<file path="src/rtl/pipe_stage_reg_if.sv">
// Bundle for the pipeline register: hazard controls and the payload in, stage DEPTH state out.
// The master drives the controls and payload; the slave is the register chain.
interface pipe_stage_reg_if #(
  parameter int unsigned DATA_W = 32,
  parameter int unsigned CTRL_W = 12
);
  logic              StallIn;
  logic              FlushIn;
  logic              FlushAllIn;
  logic              ValidIn;
  logic [DATA_W-1:0] DataIn;
  logic [CTRL_W-1:0] CtrlIn;
  logic [DATA_W-1:0] DataOut;
  logic [CTRL_W-1:0] CtrlOut;
  logic              ValidOut;
  logic [2:0]        Occupancy;
  logic [15:0]       BubbleCnt;

  modport master (
    output StallIn, FlushIn, FlushAllIn, ValidIn, DataIn, CtrlIn,
    input  DataOut, CtrlOut, ValidOut, Occupancy, BubbleCnt
  );

  modport slave (
    input  StallIn, FlushIn, FlushAllIn, ValidIn, DataIn, CtrlIn,
    output DataOut, CtrlOut, ValidOut, Occupancy, BubbleCnt
  );
endinterface

</file>
<file path="src/rtl/pipe_stage_reg.sv">
// Chain of DEPTH pipeline registers with stall, single-stage flush and full flush.
// Keeps a count of valid stages and a saturating count of flush-inserted bubbles.
module pipe_stage_reg #(
  parameter int unsigned DATA_W     = 32,
  parameter int unsigned CTRL_W     = 12,
  parameter int unsigned DEPTH      = 1,
  parameter bit          CLEAR_DATA = 1'b1
) (
  input logic             clk,
  input logic             reset,
  pipe_stage_reg_if.slave bus
);

  if (DEPTH < 1 || DEPTH > 4) begin : g_depth_check
    $error("pipe_stage_reg: DEPTH must be in 1..4");
  end

  logic [DEPTH-1:0]  valid_q, valid_d;
  logic [CTRL_W-1:0] ctrl_q [DEPTH];
  logic [CTRL_W-1:0] ctrl_d [DEPTH];
  logic [DATA_W-1:0] data_q [DEPTH];
  logic [DATA_W-1:0] data_d [DEPTH];
  logic [2:0]        occ_q, occ_d;
  logic [15:0]       bub_q, bub_d;

  // A bubble either zeroes the payload or leaves the old one in place.
  function automatic logic [DATA_W-1:0] bubble_data(input logic [DATA_W-1:0] d);
    return CLEAR_DATA ? '0 : d;
  endfunction

  always_comb begin
    valid_d = valid_q;
    ctrl_d  = ctrl_q;
    data_d  = data_q;
    bub_d   = bub_q;
    occ_d   = '0;
    if (bus.FlushAllIn) begin
      valid_d = '0;
      for (int k = 0; k < int'(DEPTH); k++) begin
        ctrl_d[k] = '0;
        data_d[k] = bubble_data(data_q[k]);
      end
    end else begin
      if (!bus.StallIn) begin
        for (int k = 1; k < int'(DEPTH); k++) begin
          valid_d[k] = valid_q[k-1];
          ctrl_d[k]  = ctrl_q[k-1];
          data_d[k]  = data_q[k-1];
        end
      end
      // Flush (with or without stall) and an empty slot both bubble stage 1.
      if (bus.FlushIn || (!bus.StallIn && !bus.ValidIn)) begin
        valid_d[0] = 1'b0;
        ctrl_d[0]  = '0;
        data_d[0]  = bubble_data(data_q[0]);
      end else if (!bus.StallIn) begin
        valid_d[0] = 1'b1;
        ctrl_d[0]  = bus.CtrlIn;
        data_d[0]  = bus.DataIn;
      end
      if (bus.FlushIn && (bub_q != 16'hFFFF)) begin
        bub_d = bub_q + 16'd1;
      end
    end
    for (int k = 0; k < int'(DEPTH); k++) begin
      occ_d = occ_d + 3'(valid_d[k]);
    end
  end

  always_ff @(posedge clk or negedge reset) begin
    if (!reset) begin
      valid_q <= '0;
      occ_q   <= '0;
      bub_q   <= '0;
      for (int k = 0; k < int'(DEPTH); k++) begin
        ctrl_q[k] <= '0;
        data_q[k] <= '0;
      end
    end else begin
      valid_q <= valid_d;
      ctrl_q  <= ctrl_d;
      data_q  <= data_d;
      occ_q   <= occ_d;
      bub_q   <= bub_d;
    end
  end

  assign bus.DataOut   = data_q[DEPTH-1];
  assign bus.CtrlOut   = ctrl_q[DEPTH-1];
  assign bus.ValidOut  = valid_q[DEPTH-1];
  assign bus.Occupancy = occ_q;
  assign bus.BubbleCnt = bub_q;

endmodule
</file>
<file path="src/flat_wrapper.sv">
// flat-port wrapper written by rule: the top's interface ports become plain ports
module pipe_stage_reg_flat 
#(
  parameter int unsigned DATA_W     = 32,
  parameter int unsigned CTRL_W     = 12,
  parameter int unsigned DEPTH      = 1,
  parameter bit          CLEAR_DATA = 1'b1
)
  (clk, reset, bus_StallIn, bus_FlushIn, bus_FlushAllIn, bus_ValidIn, bus_DataIn, bus_CtrlIn, bus_DataOut, bus_CtrlOut, bus_ValidOut, bus_Occupancy, bus_BubbleCnt);
  pipe_stage_reg_if #(.DATA_W(DATA_W), .CTRL_W(CTRL_W)) bus_i ();
  input logic clk;
  input logic reset;
  input wire logic [$bits(bus_i.StallIn)-1:0] bus_StallIn;
  input wire logic [$bits(bus_i.FlushIn)-1:0] bus_FlushIn;
  input wire logic [$bits(bus_i.FlushAllIn)-1:0] bus_FlushAllIn;
  input wire logic [$bits(bus_i.ValidIn)-1:0] bus_ValidIn;
  input wire logic [$bits(bus_i.DataIn)-1:0] bus_DataIn;
  input wire logic [$bits(bus_i.CtrlIn)-1:0] bus_CtrlIn;
  output wire logic [$bits(bus_i.DataOut)-1:0] bus_DataOut;
  output wire logic [$bits(bus_i.CtrlOut)-1:0] bus_CtrlOut;
  output wire logic [$bits(bus_i.ValidOut)-1:0] bus_ValidOut;
  output wire logic [$bits(bus_i.Occupancy)-1:0] bus_Occupancy;
  output wire logic [$bits(bus_i.BubbleCnt)-1:0] bus_BubbleCnt;
  assign bus_i.StallIn = bus_StallIn;
  assign bus_i.FlushIn = bus_FlushIn;
  assign bus_i.FlushAllIn = bus_FlushAllIn;
  assign bus_i.ValidIn = bus_ValidIn;
  assign bus_i.DataIn = bus_DataIn;
  assign bus_i.CtrlIn = bus_CtrlIn;
  assign bus_DataOut = bus_i.DataOut;
  assign bus_CtrlOut = bus_i.CtrlOut;
  assign bus_ValidOut = bus_i.ValidOut;
  assign bus_Occupancy = bus_i.Occupancy;
  assign bus_BubbleCnt = bus_i.BubbleCnt;
  pipe_stage_reg #(.DATA_W(DATA_W), .CTRL_W(CTRL_W), .DEPTH(DEPTH), .CLEAR_DATA(CLEAR_DATA)) u_core (.clk(clk), .reset(reset), .bus(bus_i));
endmodule
</file>
<file path="config.mk">
export PLATFORM = ihp-sg13g2
export DESIGN_NAME = pipe_stage_reg_flat
export DESIGN_NICKNAME = d
export VERILOG_FILES = /design/src/rtl/pipe_stage_reg_if.sv /design/src/rtl/pipe_stage_reg.sv /design/src/flat_wrapper.sv
export SDC_FILE = /design/constraint.sdc
export NUM_CORES = 1
export LEC_CHECK = 0
export BUFFER_PORTS_ARGS = -buffer_cell sg13g2_buf_2
export CAP_MARGIN = 10
export CORE_MARGIN = 22
export CORE_UTILIZATION = 30
export DETAILED_ROUTE_END_ITERATION = 10
export SLEW_MARGIN = 20
export SYNTH_ARGS = -nofsm -noshare
export SYNTH_HDL_FRONTEND = slang
export SYNTH_SLANG_ARGS = --single-unit
</file>
<file path="constraint.sdc">
create_clock -name clk -period 1.7 [get_ports clk]
set_clock_uncertainty 0.2 [all_clocks]
set_input_delay 0.34 -clock clk [delete_from_list [all_inputs] [get_ports clk]]
set_output_delay 0.34 -clock clk [all_outputs]
set_load 0.01 [all_outputs]
</file>
==> flow_summary_export.csv, run 1 <==
group,metric,value,unit
clocking,clock_latency,0.32,ns
floorplan,ios,114,
detailed_routing,route.final.wire_length,11700,um
global_routing,antenna_found_initial,0,
outcome,violations,"fanout limit",
finish,drive_gt1_frac,0.325,
critical_path,worstPathCellList,"nand3b_1 -> nor4_2 -> nand4_1 -> xnor2_1",
detailed_routing,num_vias,2291,
detailed_routing,drt_pass1_iterations,4,
logic_synthesis,ys_top_cells_by_count,"61 x dfrbpq_1, 53 x inv_1, 44 x a22oi_1",
clocking,numCtsBuffers,17,
place,pre_cts_slack,0.0881,ns
logic_synthesis,synth_ff_type,"dfrbpq_1",
critical_path,cpPeakStageDelay,0.32,ns
logic_synthesis,yosys_warnings,1,
detailed_routing,viasPerCell,5.40,
logic_synthesis,synth_top_area_cell,"dfrbpq_1",
pwr,leakagePower,0.561,uW
logic_synthesis,avgSynthCellArea,19.1,sq um
critical_path,crit_path_top_delay_cell,"nor4_2",
clocking,clkSinkCount,61,
outcome,status,"complete, but fails checks",
hold_path,worstHoldStart,"bus_DataIn[27]",
logic_synthesis,yosysMostFrequentCell,"dfrbpq_1",
detailed_routing,routedWlPerCell,27.7,um
finish,fin_area,6720,sq um
timing,max_slew_margin,0.886,
logic_synthesis,ys_ff_latch,61,
logic_synthesis,synth_top_area_share,0.664,
floorplan,nWellTaps,0,
timing,tightest_slew,0.287,ns
floorplan,design.die.area,27700,sq um
hold_path,hp-class,"in -> reg",
critical_path,arrival,1.40,ns
critical_path,setup.worst_path.class,"reg -> reg",
clocking,cts_root_buf,"buf_4",
global_routing,grt_max_degree,17,
clocking,clkSlewWorstSetupHoldPaths,0.03,ns
floorplan,die_height,167,um
critical_path,path_max_fanout,6,
place,globalplace.congestion,0.574,
clocking,cts_max_level,4,
timing,fin_tns_setup,0,ns
finish,fillers,846,
critical_path,cp.required,1.70,ns
detailed_routing,ant_nets,0,
timing,drv_fanout,1,
pwr,peakVddDrop,7520,uV
logic_synthesis,synth.area.top_cells,"dfrbpq_1 66%, a22oi_1 11%, inv_1 6.4%",
global_routing,grt_pass1_wl,18300,um
logic_synthesis,syn_area,4510,sq um
timing,slew_violations,0,
detailed_routing,drc_errors,0,
floorplan,start_util,0.304,
logic_synthesis,synthCells,236,
clocking,cts_tree,"built",
timing,period_share,0.823,
logic_synthesis,ys_seq_area_frac,0.664,
global_routing,grt_pass1_vias,2562,
finish,nNetsFinal,473,
timing,timing.fmax,715,MHz
timing,fin_crit,1.40,ns
critical_path,r2r_start,"u_core.bus.BubbleCnt[0]",
floorplan,core_region_area,14800,sq um
critical_path,crit_path_end_kind,"flop",
timing,rsz0062_at_grt,"no",
floorplan,rows,32,
finish,num_antenna_cells,0,
place,place_area,5660,sq um
clocking,cts_max_path_buffers,2,
place,hpwl,8760,um
global_routing,grt_usage,0.0596,
global_routing,gr-total-overflow,0,
clocking,post_cts.repair.setup_buffers,0,
timing,finalHoldViolations,0,
finish,seq_area,2990,sq um
pwr,power_density,526,nW/um^2
timing,fin_ws,0.302,ns
critical_path,startpoint,"u_core.bus.BubbleCnt[0]",
place,port-buffer-count,111,
timing,setup_violations,0,
detailed_routing,first_iter_violations,101,
finish,multiInputGateArea,1130,sq um
critical_path,crit_path_start_kind,"flop",
floorplan,dieWidth,167,um
logic_synthesis,synth_cell_types,25,
finish,area_growth,49.2,%
flow_run,maxCapViolations,0,
[cell usage in the layout, fill, tap and decap left out, types with 8 or more instances in the layout]
master | Yosys | final
a21oi_1 | 13 | 13
inv_1 | 53 | 56
buf_2 | 0 | 117
buf_1 | 13 | 21
nor2_1 | 9 | 9
a22oi_1 | 44 | 44
buf_8 | 0 | 16
dfrbpq_1 | 61 | 61
nand3_1 | 8 | 8
dlygate4sd3_1 | 0 | 40
[worst max-delay path: cells and delay by family (launching register included)]
kind,cells,cell delay (ns)
AND/OR/NAND/NOR,3,0.75
flip-flops,1,0.21
XOR/XNOR,1,0.12
[registers in the layout, summed over array words and instances, names as in the netlist]
register              cells
u_core.bus.CtrlOut       12
u_core.bus.BubbleCnt     16
u_core.bus.Occupancy      1
u_core.bus.DataOut       32
[cell type report]
cell class,count,area share
flip-flops and latches,61,0.445
repair buffers,180,0.282
multi-input cells,108,0.168
clock buffers,17,0.0583
inverters,53,0.0429
clock inverters,3,0.00243
tie cells,2,0.00216
[metal layers]
layer,part of all wire,track usage,routed length [um],up-vias
Metal1,-,-,-,1216
Metal2,0.56,0.153,6550,1061
Metal5,0,0,0,-
Metal3,0.43,0.0922,5030,14
Metal4,0.013,0,148,0
[cell families (layout without fill, tap and decap cells)]
kind of cell / after synthesis / after routing / share of synthesized area
AO/OA/AOI/OAI: 59 / 59 / 0.137
AND/OR/NAND/NOR: 42 / 42 / 0.0886
buffers and inverters: 66 / 253 / 0.0850
multiplexers: 2 / 2 / 0.00806
flip-flops: 61 / 61 / 0.664
other: 1 / 2 / 0.00161
XOR/XNOR: 5 / 5 / 0.0161
[repair_timing]
action                                  4_1_cts  5_1_grt
hold buffers                                 40        0
gates resized for setup                       0        0
endpoints found under the setup margin        0        0
endpoints found under the hold margin        40        0
[per-stage QoR]
stage          cells   util  hold WS, ns  total power [uW]
2_1_floorplan    237      -       0.0999              2210
3_3_place_gp     364  0.382       0.0986              2370
3_5_place_dp     364  0.382        0.103              2380
4_1_cts          424  0.454     0.000347              3570
5_1_grt          424  0.454      0.00122              3660
6_report         424  0.454       0.0160              3530
[final timing paths]
kind / endpoint / slack, ns / depth (start not counted)
setup reg to reg: u_core.bus.BubbleCnt[12] / 0.30 / 4
min in group asynchronous: u_core.bus.DataOut[14] / 0.07 / 1
max in group asynchronous: u_core.bus.BubbleCnt[2] / 0.83 / 3
hold / removal: u_core.bus.DataOut[27] / 0.02 / 3
setup / recovery: u_core.bus.BubbleCnt[12] / 0.30 / 4
hold reg to reg: u_core.bus.BubbleCnt[13] / 0.11 / 1
[where the power goes]
part,switching (uW),internal [uW]
Sequential,58.1,2050
Combinational,144,162
Clock,408,712
Total,610,2920
No activity file was read; power rests on OpenSTA's default activity.
==> inputs of run 2 (changes only) <==
==> constraint.sdc (replaced) <==
create_clock -name clk -period 1.35 [get_ports clk]
set_clock_uncertainty 0.2 [all_clocks]
set_input_delay 0.27 -clock clk [delete_from_list [all_inputs] [get_ports clk]]
set_output_delay 0.27 -clock clk [all_outputs]
set_load 0.01 [all_outputs]
==> run 2 against run 1 <==
- the flow still finishes with violations (fanout limit)
- flip-flop and latch count stayed put
- via count is 3.5% higher
- highest routed layer unchanged
- maximum frequency is 9.4% higher
- final cell count is 5.7% higher
- routed wire length is 0.53% higher
- core utilization is 1.9 points higher
- sequential power is 26% higher
- first-iteration DRC count is 32% lower
- die area stayed put
- critical endpoint unchanged
- non-clock buffer count is 24 higher
- worst hold slack better by 0.022 ns
==> flow_summary_export.csv, run 2 (synthesized netlist as in run 1, its figures left out) <==
group,metric,value,unit
timing,max_slew_margin,0.883,
flow_run,maxCapViolations,0,
critical_path,crit_family,"simple AND/OR/NAND/NOR gates",
pwr,p_total,4470,uW
global_routing,gr-total-overflow,0,
finish,final_cell_mix,"122 x buf_2, 61 x dfrbpq_1, 56 x inv_1",
timing,rsz0062_at_grt,"no",
timing,finalHoldViolations,0,
floorplan,ios,114,
outcome,violations,"fanout limit",
clocking,clock_latency,0.33,ns
clocking,clkSlewWorstSetupHoldPaths,0.03,ns
place,port-buffer-count,111,
critical_path,cp.required,1.36,ns
critical_path,worst_r2r_path_depth,6,
floorplan,rows,32,
timing,drv_fanout,1,
timing,tightest_slew,0.293,ns
detailed_routing,viasPerCell,5.29,
place,globalplace.congestion,0.583,
pwr,peakVddDrop,12900,uV
floorplan,core_region_area,14800,sq um
finish,fillers,862,
finish,instances_no_fill,448,
clocking,cts_max_path_buffers,2,
detailed_routing,drc_errors,0,
floorplan,dieWidth,167,um
hold_path,holdPathEnd,"u_core.bus.BubbleCnt[0]",
timing,timing.fmax,782,MHz
critical_path,crit_path_end_kind,"flop",
detailed_routing,first_iter_violations,69,
finish,largest_reg_flops,32,
clocking,cts_max_level,4,
critical_path,crit_path_top_delay_cell,"dfrbpq_1",
critical_path,arrival,1.28,ns
critical_path,worst-path-stages,6,
detailed_routing,routedWlPerCell,26.3,um
hold_path,worstHoldPathCells,4,
detailed_routing,drt_pass1_iterations,4,
timing,slew_violations,0,
finish,drive_gt1_frac,0.328,
detailed_routing,num_vias,2371,
finish,nNetsFinal,497,
hold_path,worstHoldStart,"bus_FlushIn",
global_routing,antenna_found_initial,0,
clocking,clkSinkCount,61,
finish,area_growth,55.5,%
pwr,power_density,638,nW/um^2
global_routing,grt_max_degree,17,
global_routing,grt_pass1_wl,18400,um
global_routing,grt_usage,0.0597,
critical_path,r2r_setup_slack,0.07,ns
critical_path,setup.worst_path.class,"reg -> reg",
finish,num_antenna_cells,0,
detailed_routing,route.final.wire_length,11800,um
finish,final_common_cell,"buf_2",
place,place_inst,382,
clocking,cts_tree,"built",
pwr,leakagePower,0.543,uW
floorplan,start_util,0.304,
clocking,numCtsBuffers,17,
detailed_routing,ant_nets,0,
floorplan,design.die.area,27700,sq um
hold_path,hp-class,"in -> reg",
critical_path,reg2reg_to,"u_core.bus.BubbleCnt[12]",
critical_path,crit_path_start_kind,"flop",
critical_path,worstPathCellList,"nand3b_1 -> buf_4 -> nor4_2 -> buf_2 -> nand4_1 -> xnor2_1",
outcome,status,"complete, but fails checks",
floorplan,die_height,167,um
global_routing,grt_pass1_vias,2581,
timing,fin_crit,1.28,ns
floorplan,nWellTaps,0,
place,hpwl,8810,um
critical_path,path_buf_inv,2,
timing,period_share,0.947,
critical_path,r2r_start,"u_core.bus.BubbleCnt[0]",
critical_path,cpPeakStageDelay,0.21,ns
clocking,cts_root_buf,"buf_4",
timing,setup_violations,0,
critical_path,path_max_fanout,5,
==> run 2: worst max-delay path by stage <==
stage                     slack [ns]                        to                startpoint
after floorplan                 0.04  u_core.bus.BubbleCnt[11]            bus_FlushAllIn
after global placement         -0.14     u_core.bus.CtrlOut[6]            bus_FlushAllIn
after detailed placement       -0.19     u_core.bus.CtrlOut[8]            bus_FlushAllIn
after CTS                       0.07  u_core.bus.BubbleCnt[14]  u_core.bus.BubbleCnt[12]
after global routing           0.003  u_core.bus.BubbleCnt[12]   u_core.bus.BubbleCnt[0]
final                           0.07  u_core.bus.BubbleCnt[12]   u_core.bus.BubbleCnt[0]
==> run 2: layer usage <==
layer	global-route usage	up-vias	share of wire	routed length [um]
Metal3	0.0926	10	0.43	5040
Metal5	0	-	0	0
Metal1	-	1266	-	-
Metal2	0.154	1095	0.57	6720
Metal4	0	0	0.0023	27
==> run 2: per-stage QoR <==
step | cell area [sq um] | setup slack (ns) | TNS (ns) | hold WS [ns] | util
6_report | 7010 | 0.0713 | 0 | 0.0383 | 0.473
4_1_cts | 6990 | 0.0674 | 0 | 0.0160 | 0.472
5_1_grt | 7010 | 0.00311 | 0 | 0.0234 | 0.473
2_1_floorplan | 4510 | 0.0365 | 0 | 0.0999 | -
3_3_place_gp | 5850 | -0.135 | -3.49 | 0.0981 | 0.395
3_5_place_dp | 5850 | -0.191 | -4.35 | 0.101 | 0.395
==> run 2: cell type report <==
cell class                      count  area [sq um]  share of cell area
Clock inverter                      3          16.3             0.00233
Inverter                           53           288              0.0412
Clock buffer                       17           392              0.0559
Tie cell                            2          14.5             0.00207
Sequential cell                    61          2990               0.426
Multi-Input combinational cell    108          1130               0.162
Timing Repair Buffer              204          2170               0.310
==> run 2: repair_timing <==
action,in CTS,in global routing
endpoints found under the setup margin,0,4
hold buffers,45,0
hold endpoints to repair,46,0
setup buffers,0,1
gates resized for setup,0,2
==> run 2: worst min-delay path: cells and delay by family <==
family | cells | cell delay [ns]
AO/OA/AOI/OAI | 2 | 0.12
buffers and inverters | 2 | 0.14
==> run 2: power breakdown <==
group / switching (uW) / total, uW / internal [uW]
logic: 196 / 421 / 226
clock network: 509 / 1410 / 897
registers: 64.3 / 2650 / 2580
total: 769 / 4470 / 3700
